### config.mk
export PLATFORM = ihp-sg13g2
export DESIGN_NAME = mips_multicycle_core_flat
export DESIGN_NICKNAME = d
export VERILOG_FILES = /design/src/rtl/mips_pkg.sv /design/src/rtl/mips_if.sv /design/src/rtl/mips_regfile.sv /design/src/rtl/mips_multicycle_core.sv /design/src/flat_wrapper.sv
export SDC_FILE = /design/constraint.sdc
export NUM_CORES = 2
export LEC_CHECK = 0
export BUFFER_PORTS_ARGS = -buffer_cell sg13g2_buf_4
export CAP_MARGIN = 10
export CORE_MARGIN = 24
export CORE_UTILIZATION = 50
export CTS_CLUSTER_SIZE = 7
export DETAILED_ROUTE_END_ITERATION = 8
export GPL_TIMING_DRIVEN = 0
export PLACE_DENSITY = 0.76
export SLEW_MARGIN = 25
export SYNTH_ARGS = -nofsm -noshare
export SYNTH_HDL_FRONTEND = slang
export SYNTH_SLANG_ARGS = --single-unit
### constraint.sdc
create_clock -name clk -period 31.9 [get_ports clk]
set_clock_uncertainty 0.05 [all_clocks]
set_input_delay 6.38 -clock clk [delete_from_list [all_inputs] [get_ports clk]]
set_output_delay 6.38 -clock clk [all_outputs]
set_load 0.02 [all_outputs]
### src/rtl/mips_pkg.sv
// Shared opcodes, FSM state encoding and ALU helpers for the multicycle MIPS core.
package mips_pkg;

  localparam logic [5:0] OP_RTYPE   = 6'h00;
  localparam logic [5:0] OP_ADDI    = 6'h08;
  localparam logic [5:0] OP_LW      = 6'h23;
  localparam logic [5:0] OP_SW      = 6'h2B;
  localparam logic [5:0] OP_BEQ     = 6'h04;
  localparam logic [5:0] FN_ADD     = 6'h20;
  localparam logic [5:0] FN_SUB     = 6'h22;
  localparam logic [5:0] FN_SYSCALL = 6'h0C;

  typedef enum logic [2:0] {FETCH, DECODE, EXEC, MEM, WB, HALT} state_t;
  typedef enum logic {ALU_ADD, ALU_SUB} alu_op_t;

  // y is the operand as actually fed to the adder (already inverted for SUB)
  function automatic logic add_ovf(input logic [31:0] x, input logic [31:0] y,
                                   input logic [31:0] r);
    return (x[31] == y[31]) && (r[31] != x[31]);
  endfunction

endpackage

### src/rtl/mips_if.sv
// Shared instruction/data memory handshake between the core (master) and memory (slave).
interface mips_if;
  logic        mem_req;
  logic        mem_we;
  logic [31:0] mem_addr;
  logic [31:0] mem_wdata;
  logic [31:0] mem_rdata;
  logic        mem_ready;

  modport master (output mem_req, mem_we, mem_addr, mem_wdata,
                  input  mem_rdata, mem_ready);
  modport slave  (input  mem_req, mem_we, mem_addr, mem_wdata,
                  output mem_rdata, mem_ready);
endinterface

### src/rtl/mips_regfile.sv
// 32x32 register file: two async read ports, async debug read, one sync write; $0 reads as 0.
module mips_regfile (
  input  logic        clk,
  input  logic        rst,
  input  logic [4:0]  ra1,
  input  logic [4:0]  ra2,
  input  logic [4:0]  dbg_ra,
  output logic [31:0] rd1,
  output logic [31:0] rd2,
  output logic [31:0] dbg_rd,
  input  logic        we,
  input  logic [4:0]  wa,
  input  logic [31:0] wd
);
  logic [31:0][31:0] regs;

  always_ff @(posedge clk or posedge rst)
    if (rst)                     regs     <= '0;
    else if (we && wa != 5'd0)   regs[wa] <= wd;

  assign rd1    = (ra1    == 5'd0) ? '0 : regs[ra1];
  assign rd2    = (ra2    == 5'd0) ? '0 : regs[ra2];
  assign dbg_rd = (dbg_ra == 5'd0) ? '0 : regs[dbg_ra];
endmodule

### src/rtl/mips_multicycle_core.sv
// Multicycle MIPS subset (ADD/SUB/ADDI/LW/SW/BEQ/SYSCALL) over one shared memory handshake.
// Define MIPS_OVERFLOW_TRAP_EN to halt with trap on signed overflow of ADD/SUB/ADDI.
module mips_multicycle_core
  import mips_pkg::*;
#(
  parameter logic [31:0] RESET_PC = 32'h0,
  parameter int          MEM_AW   = 10,
  parameter int          WAIT_MAX = 0
) (
  input  logic        clk,
  input  logic        reset,
  mips_if.master      bus,
  output logic        halted,
  output logic        illegal,
  output logic        trap,
  output logic        retire,
  output logic [31:0] pc_o,
  input  logic [4:0]  dbg_raddr,
  output logic [31:0] dbg_rdata
);
`ifdef MIPS_OVERFLOW_TRAP_EN
  localparam bit TRAP_EN = 1'b1;
`else
  localparam bit TRAP_EN = 1'b0;
`endif
  localparam logic [31:0] AMASK = (MEM_AW >= 32) ? 32'hFFFF_FFFC
                                 : (((32'h1 << MEM_AW) - 32'h1) & 32'hFFFF_FFFC);

  state_t      state, state_n;
  logic [31:0] pc, ir, a, b, imm, aluout, mdr, wcnt;
  logic        ill_q, trap_q;
  logic        ir_ld, dec_ld, alu_ld, mdr_ld, br_tk, rf_we, ret_c;
  logic        set_ill, set_trap, req_c, we_c, tmo;
  logic [31:0] addr_c, rf_a, rf_b;

  wire [5:0] op = ir[31:26];
  wire [5:0] fn = ir[5:0];
  wire is_add  = (op == OP_RTYPE) && (fn == FN_ADD);
  wire is_sub  = (op == OP_RTYPE) && (fn == FN_SUB);
  wire is_sys  = (op == OP_RTYPE) && (fn == FN_SYSCALL);
  wire is_addi = (op == OP_ADDI);
  wire is_lw   = (op == OP_LW);
  wire is_sw   = (op == OP_SW);
  wire is_beq  = (op == OP_BEQ);
  wire legal   = is_add | is_sub | is_addi | is_lw | is_sw | is_beq;

  // ALU: SUB is A + ~B + 1 so one adder and one overflow rule cover all ops
  alu_op_t     aop;
  logic [31:0] alu_y, alu_res;
  logic        ovf_trap;
  always_comb begin
    aop      = is_sub ? ALU_SUB : ALU_ADD;
    alu_y    = (is_add || is_sub) ? b : imm;
    if (aop == ALU_SUB) alu_y = ~alu_y;
    alu_res  = a + alu_y + {31'b0, aop == ALU_SUB};
    ovf_trap = TRAP_EN && (is_add || is_sub || is_addi) && add_ovf(a, alu_y, alu_res);
  end

  assign tmo = (WAIT_MAX > 0) && (wcnt == 32'(WAIT_MAX - 1));

  mips_regfile u_rf (
    .clk(clk), .rst(reset),
    .ra1(ir[25:21]), .ra2(ir[20:16]), .dbg_ra(dbg_raddr),
    .rd1(rf_a), .rd2(rf_b), .dbg_rd(dbg_rdata),
    .we(rf_we), .wa((is_lw || is_addi) ? ir[20:16] : ir[15:11]),
    .wd(is_lw ? mdr : aluout)
  );

  always_ff @(posedge clk or posedge reset)
    if (reset) state <= FETCH;
    else       state <= state_n;

  always_comb begin
    state_n  = state;
    ir_ld    = 1'b0; dec_ld = 1'b0; alu_ld = 1'b0; mdr_ld = 1'b0;
    br_tk    = 1'b0; rf_we  = 1'b0; ret_c  = 1'b0;
    set_ill  = 1'b0; set_trap = 1'b0;
    req_c    = 1'b0; we_c   = 1'b0;
    addr_c   = pc & AMASK;
    unique case (state)
      FETCH: begin
        req_c = 1'b1;
        if (bus.mem_ready) begin ir_ld = 1'b1; state_n = DECODE; end
        else if (tmo)      begin set_trap = 1'b1; state_n = HALT; end
      end
      DECODE: begin
        dec_ld = 1'b1;
        if (is_sys)      begin ret_c = 1'b1; state_n = HALT; end
        else if (!legal) begin set_ill = 1'b1; state_n = HALT; end
        else             state_n = EXEC;
      end
      EXEC: begin
        alu_ld = 1'b1;
        if (is_beq)               begin br_tk = (a == b); ret_c = 1'b1; state_n = FETCH; end
        else if (ovf_trap)        begin set_trap = 1'b1; state_n = HALT; end
        else if (is_lw || is_sw)  state_n = MEM;
        else                      state_n = WB;
      end
      MEM: begin
        req_c  = 1'b1;
        we_c   = is_sw;
        addr_c = aluout & AMASK;
        if (bus.mem_ready) begin
          if (is_sw) begin ret_c = 1'b1; state_n = FETCH; end
          else       begin mdr_ld = 1'b1; state_n = WB; end
        end else if (tmo) begin set_trap = 1'b1; state_n = HALT; end
      end
      WB: begin rf_we = 1'b1; ret_c = 1'b1; state_n = FETCH; end
      default: ;
    endcase
  end

  always_ff @(posedge clk or posedge reset)
    if (reset) begin
      pc <= RESET_PC; ir <= '0; a <= '0; b <= '0; imm <= '0;
      aluout <= '0; mdr <= '0; wcnt <= '0; ill_q <= 1'b0; trap_q <= 1'b0;
    end else begin
      wcnt <= (req_c && !bus.mem_ready) ? wcnt + 32'd1 : '0;
      if (ir_ld)      begin ir <= bus.mem_rdata; pc <= pc + 32'd4; end
      else if (br_tk) pc <= pc + (imm << 2);
      if (dec_ld) begin a <= rf_a; b <= rf_b; imm <= {{16{ir[15]}}, ir[15:0]}; end
      if (alu_ld)   aluout <= alu_res;
      if (mdr_ld)   mdr    <= bus.mem_rdata;
      if (set_ill)  ill_q  <= 1'b1;
      if (set_trap) trap_q <= 1'b1;
    end

  // Reset must drop the request combinationally, before any clock edge
  assign bus.mem_req   = req_c & ~reset;
  assign bus.mem_we    = we_c & ~reset;
  assign bus.mem_addr  = reset ? '0 : addr_c;
  assign bus.mem_wdata = (we_c && !reset) ? b : '0;
  assign halted  = (state == HALT);
  assign illegal = ill_q;
  assign trap    = trap_q;
  assign retire  = ret_c;
  assign pc_o    = pc;
endmodule
### src/flat_wrapper.sv
// flat-port wrapper written by rule: the top's interface ports become plain ports
module mips_multicycle_core_flat import mips_pkg::*;
#(
  parameter logic [31:0] RESET_PC = 32'h0,
  parameter int          MEM_AW   = 10,
  parameter int          WAIT_MAX = 0
)
  (clk, reset, halted, illegal, trap, retire, pc_o, dbg_raddr, dbg_rdata, bus_mem_req, bus_mem_we, bus_mem_addr, bus_mem_wdata, bus_mem_rdata, bus_mem_ready);
  mips_if bus_i ();
  input  logic clk;
  input  logic reset;
  output logic halted;
  output logic illegal;
  output logic trap;
  output logic retire;
  output logic [31:0] pc_o;
  input  logic [4:0] dbg_raddr;
  output logic [31:0] dbg_rdata;
  output wire logic [$bits(bus_i.mem_req)-1:0] bus_mem_req;
  output wire logic [$bits(bus_i.mem_we)-1:0] bus_mem_we;
  output wire logic [$bits(bus_i.mem_addr)-1:0] bus_mem_addr;
  output wire logic [$bits(bus_i.mem_wdata)-1:0] bus_mem_wdata;
  input wire logic [$bits(bus_i.mem_rdata)-1:0] bus_mem_rdata;
  input wire logic [$bits(bus_i.mem_ready)-1:0] bus_mem_ready;
  assign bus_mem_req = bus_i.mem_req;
  assign bus_mem_we = bus_i.mem_we;
  assign bus_mem_addr = bus_i.mem_addr;
  assign bus_mem_wdata = bus_i.mem_wdata;
  assign bus_i.mem_rdata = bus_mem_rdata;
  assign bus_i.mem_ready = bus_mem_ready;
  mips_multicycle_core #(.RESET_PC(RESET_PC), .MEM_AW(MEM_AW), .WAIT_MAX(WAIT_MAX)) u_core (.clk(clk), .reset(reset), .bus(bus_i), .halted(halted), .illegal(illegal), .trap(trap), .retire(retire), .pc_o(pc_o), .dbg_raddr(dbg_raddr), .dbg_rdata(dbg_rdata));
endmodule
[Word-level counts from Yosys, hierarchy flattened]
Index checks and enable logic that the tools add are counted.
Storage, ports and cells
  register bits after elaboration: 1236
  latch bits: 0
  RAM bits: 0
  bits in read-only memories: 0
  input port bits: 40
  output and inout bits: 134
  word-level logic and storage cells: 144
  memories: 0
Cells by class
  $add $sub $neg: 4
  multipliers: 0
  div/mod/pow operators: 0
  order comparisons: 5
  equal/unequal tests: 15
  shifts and indexed selects: 0
  muxes and demuxes: 50
  bitwise logic cells: 9
  reduce and logical (&&, ||, !) cells: 20
Operators by type and width (count)
  $bwmux W1024: 1
  $bmux W32 S5: 3
  $mux W32: 13
  $demux W32 S5: 1
  $add A32 B32 Y32: 2
  $add A32 B1 Y32: 1
  $add A32 B3 Y32 const B: 1
  $eq A32 B32 Y1: 1
  $not A32 Y32: 1
  $eq A6 B6 Y1 const B: 4
  $lt A5 B6 Y1 const B: 4
  $mux W3: 7
  $mux W1: 20
  $mux W10: 2
  $logic_not A5 Y1: 3
  $pmux W3 S5: 1
  $eq A6 B4 Y1 const B: 2
  $reduce_bool A5 Y1: 2
  $eq A3 B2 Y1 const B: 2
  $eq A3 B3 Y1 const B: 2
  $eq A6 B3 Y1 const B: 1
  $logic_and A1 B1 Y1: 6
  $logic_not A6 Y1: 1
  $ge A5 B1 Y1 const B: 1
  other kinds (13): 21

[Depth between registers and ports, before layout]
  depth in word-level cells: 10
  mapped depth: 22

[Modules after synthesis]
Synthesis repeated with hierarchy kept, for this count alone.
Unflattened totals
  cell total of the unflattened synthesis: 5887
  area, all modules: 139687.2 um2
By module, submodules not included
  mips_regfile: instances 1, cells an instance 4432, area each 115745.3 um2
  mips_multicycle_core: instances 1, cells an instance 1455, area each 23941.8 um2

[Worst setup path after synthesis]
No wires, ideal clock.
  path kind: input to output
  from: input dbg_raddr[0]
  to: output dbg_rdata[23]
  data arrival time: 7727 ps
  path slack: 17743 ps
  stages on the path: 6
  buffers on the path: 3
  cell sequence: buf_1 buf_1 buf_1 mux4_1 mux4_1 mux2_1
On the way
  longest elaborated chain between the ends: 3
Ends and longest elaborated chain
  start, declared: RTL line flat_wrapper.sv:17  | input logic [4:0] dbg_raddr;
  $bmux W32 S5: RTL line mips_regfile.sv:23  | assign dbg_rd = (dbg_ra == 5'd0) ? '0 : regs[dbg_ra];
  $mux W32 (implied by the code): RTL line mips_regfile.sv:23
  $mux W32 (*): RTL line mips_regfile.sv:23
  end, declared: RTL line flat_wrapper.sv:18  | output logic [31:0] dbg_rdata;
Every way passes the cells marked *; elsewhere a longest branch is shown, timed or not. The select of a mux whose other input is x is not followed.

[Worst setup path in the final report]
  from: input dbg_raddr[0]
  to: output dbg_rdata[29]
Same word-level chain as after synthesis.

==> qor.yml <==
status:
  outcome: "finished with violations"
  violations: "max-fanout violations"
floorplanning:
  chipHeight_um: 578
  rows: 139
  die_area_um2: 334000
  ios: 174
  die_x_um: 578
  coreArea_um2: 278000
  start_util_pct: 50.5
  taps: 0
grt:
  grt_pass1_wl_um: 654000
  grt_pass1_vias: 66500
  overflow: 0
  track_usage_pct: 18.1
  grt_max_degree: 17
  antenna_found_initial: 0
routing:
  wl_per_cell_um: 55.1
  drcViolationCount: 0
  num_vias: 72800
  drt-vias-per-instance: 8.18
  wl_um: 490000
  drt_iter0_drc: 9910
  first_pass_iters: 5
  postRouteAntennaNets: 0
worst_setup_path:
  critPathMaxFanout: 8
  path_buf_inv: 6
  path_delay_family: "buffers and inverters"
  cp_data_required_time_ns: 25.47
  cp_slowest_cell: "buf_1"
  arrival_ns: 9.10
  cp-end-kind: "primary output"
  max_stage_delay_ns: 0.54
  path_class: "input port to primary output"
  cp_common_cell: "buf_1"
  critPathLaunchType: "input port"
  cp_cell_sequence: "buf_1, buf_1, buf_1, buf_1, buf_1, mux4_1, mux4_1, mux2_1, buf_4"
clocking:
  cts.sinks: 1202
  cts_tree: "done"
  clock-root-buffer: "buf_16"
  postCtsSetupBuffers: 0
  numCtsBuffers: 221
  cts.hold.buffers_added: 0
  clk_pin_slew_worst_paths_ns: 0.02
  cts-htree-levels: 5
  cts_buffer_depth: 4
  cts_resized: 0
  clock_latency_ns: 0.45
cells_and_area:
  fin_util_pct: 57.2
  layout-drive-gt1-share_pct: 5.01
  final_nets: 8918
  area_delta_synth_final_pct: 13.3
  instances_no_fill: 8891
synth:
  yosysWarnings: 1
  syn-cell-area_um2: 141000
  yosys_register_bits: 1202
  syn_inst: 7671
  synthTopCellsByCount: "1,856 x buf_1, 1,202 x dfrbpq_1, 862 x mux4_1, 676 x nand2_1, 658 x o21ai_1"
  synth_ff_type: "dfrbpq_1"
  synthTopCellsByArea: "dfrbpq_1 42%, mux4_1 23%, buf_1 9.6%, o21ai_1 4.2%, a21oi_1 4.1%"
  yosysUniqueCellTypes: 38
  yosys.area.top_type: "dfrbpq_1"
  synth_top_area_share_pct: 41.9
  seq_area_frac_synth_pct: 41.9
  avgSynthCellArea_um2: 18.3
  yosysMostFrequentCell: "buf_1"
sta:
  grt_setup_unrepaired: "no"
  worst_slack_ns: 16.37
  min_period_over_period_pct: 48.7
  slew_headroom_pct: 67.2
  report.final.slew_viol_count: 0
  setup_viol: 0
  min_period_ns: 15.53
  drv_fanout: 2
  finalHoldViolCount: 0
  worst_pin_slew_ns: 0.823
  max_freq_ghz: 0.0644
pwr:
  leakagePower_nw: 8630
  irDropWorstVdd_v: 0.00133
  p_total_mw: 8.43
  power_density_nw_per_um2: 52.9
placement:
  dp_cells: 8655
  place_congestion: 0.622
  port_buffers: 140
  dp_slack_ns: 16.49
  hpwl_um: 395000
flow_run:
  cap_violations: 0
hold_path:
  hold_path.class: "flop to flop"
==> per-layer routing <==
metal   vias up  wire length, µm  global-route usage (%)
Metal4      920            90000                    6.92
Metal1    30500                -                       -
Metal3     7172           204000                    27.6
Metal5        -            16000                    1.58
Metal2    34200           179000                    37.8
==> per-stage QoR <==
stage	instance area, µm²	setup TNS, ns	hold WS [ns]
3_3_place_gp	143000	-3308.43	0.220
3_5_place_dp	149000	0	0.225
5_1_grt	159000	0	0.239
2_1_floorplan	141000	0	0.210
6_report	159000	0	0.230
4_1_cts	159000	0	0.231
==> power by group <==
| part | total (mW) | internal [mW] | switching (mW) |
|---|---|---|---|
| logic | 3.88 | 1.73 | 2.14 |
| registers | 2.95 | 2.86 | 0.0945 |
| clock network | 1.60 | 1.06 | 0.529 |
==> worst reg2reg max path: stages, from the launching register on <==
cell and delay, ns:
dfrbpq_1 0.20, buf_16 0.09, nor4_2 0.46, and4_1 0.30, buf_8 0.11, buf_16 0.08
buf_1 0.27, buf_8 0.16, buf_1 0.23, mux2_1 0.23, buf_1 0.12, and2_1 0.14
nor4_1 0.24, nand3b_1 0.18, a221oi_1 0.43, o21ai_1 0.21, buf_8 0.13, nor3_1 0.13
or4_1 0.15, buf_8 0.09, a21oi_2 0.04, nor4_1 0.16, nand3b_1 0.10
==> cells by family after synthesis <==
group	count (synthesis)	share of synthesized area [%]
compound gates	1481	9.89
flops	1202	41.9
simple gates	1618	9.03
buf+inv	2086	10.8
xor+xnor	163	1.68
other cells	1	0.00516
mux	1120	26.7
==> state kept, by name, summed over array words and instances, names as in the netlist <==
signal            cells
u_core.a             32
u_core.aluout        32
u_core.b             32
u_core.illegal        1
u_core.imm           16
u_core.ir            32
u_core.mdr           32
u_core.pc_o          30
u_core.state          3
u_core.u_rf.regs    992
==> final timing paths <==
check / depth (start not counted) / start / slack [ns] / endpoint
setup / recovery: 9 / dbg_raddr[0] / 16.37 / dbg_rdata[29]
hold / removal: 2 / u_core.aluout[26] / 0.23 / u_core.aluout[26]
setup reg to reg: 22 / u_core.ir[29] / 27.47 / u_core.aluout[29]
hold reg to reg: 2 / u_core.aluout[26] / 0.23 / u_core.aluout[26]
max in group asynchronous: 11 / reset / 23.38 / u_core.b[3]
min in group asynchronous: 7 / reset / 7.30 / u_core.u_rf.regs[405]
==> area by class of cell <==
cell class	count	area [µm²]
sequential	1202	58900
antenna	2	10.9
tie	27	196
fill	13600	119000
clock buffer	233	10600
buffer	1907	14200
inverter	179	974
timing repair buffer	958	7970
multi-input combinational	4382	66500
clock inverter	1	7.26
==> placed cells by master, fill, tap and decap left out, types with 44 or more instances in the layout <==
master,n
buf_1,2674
mux4_1,862
xnor2_1,89
a22oi_1,145
inv_1,179
o21ai_1,658
nand2_1,676
nor2_1,581
a21oi_1,631
buf_4,149
nand3_1,44
mux2_1,256
buf_16,235
dfrbpq_1,1202
and2_1,87
xor2_1,74
Power figures use the tool's default switching activity.
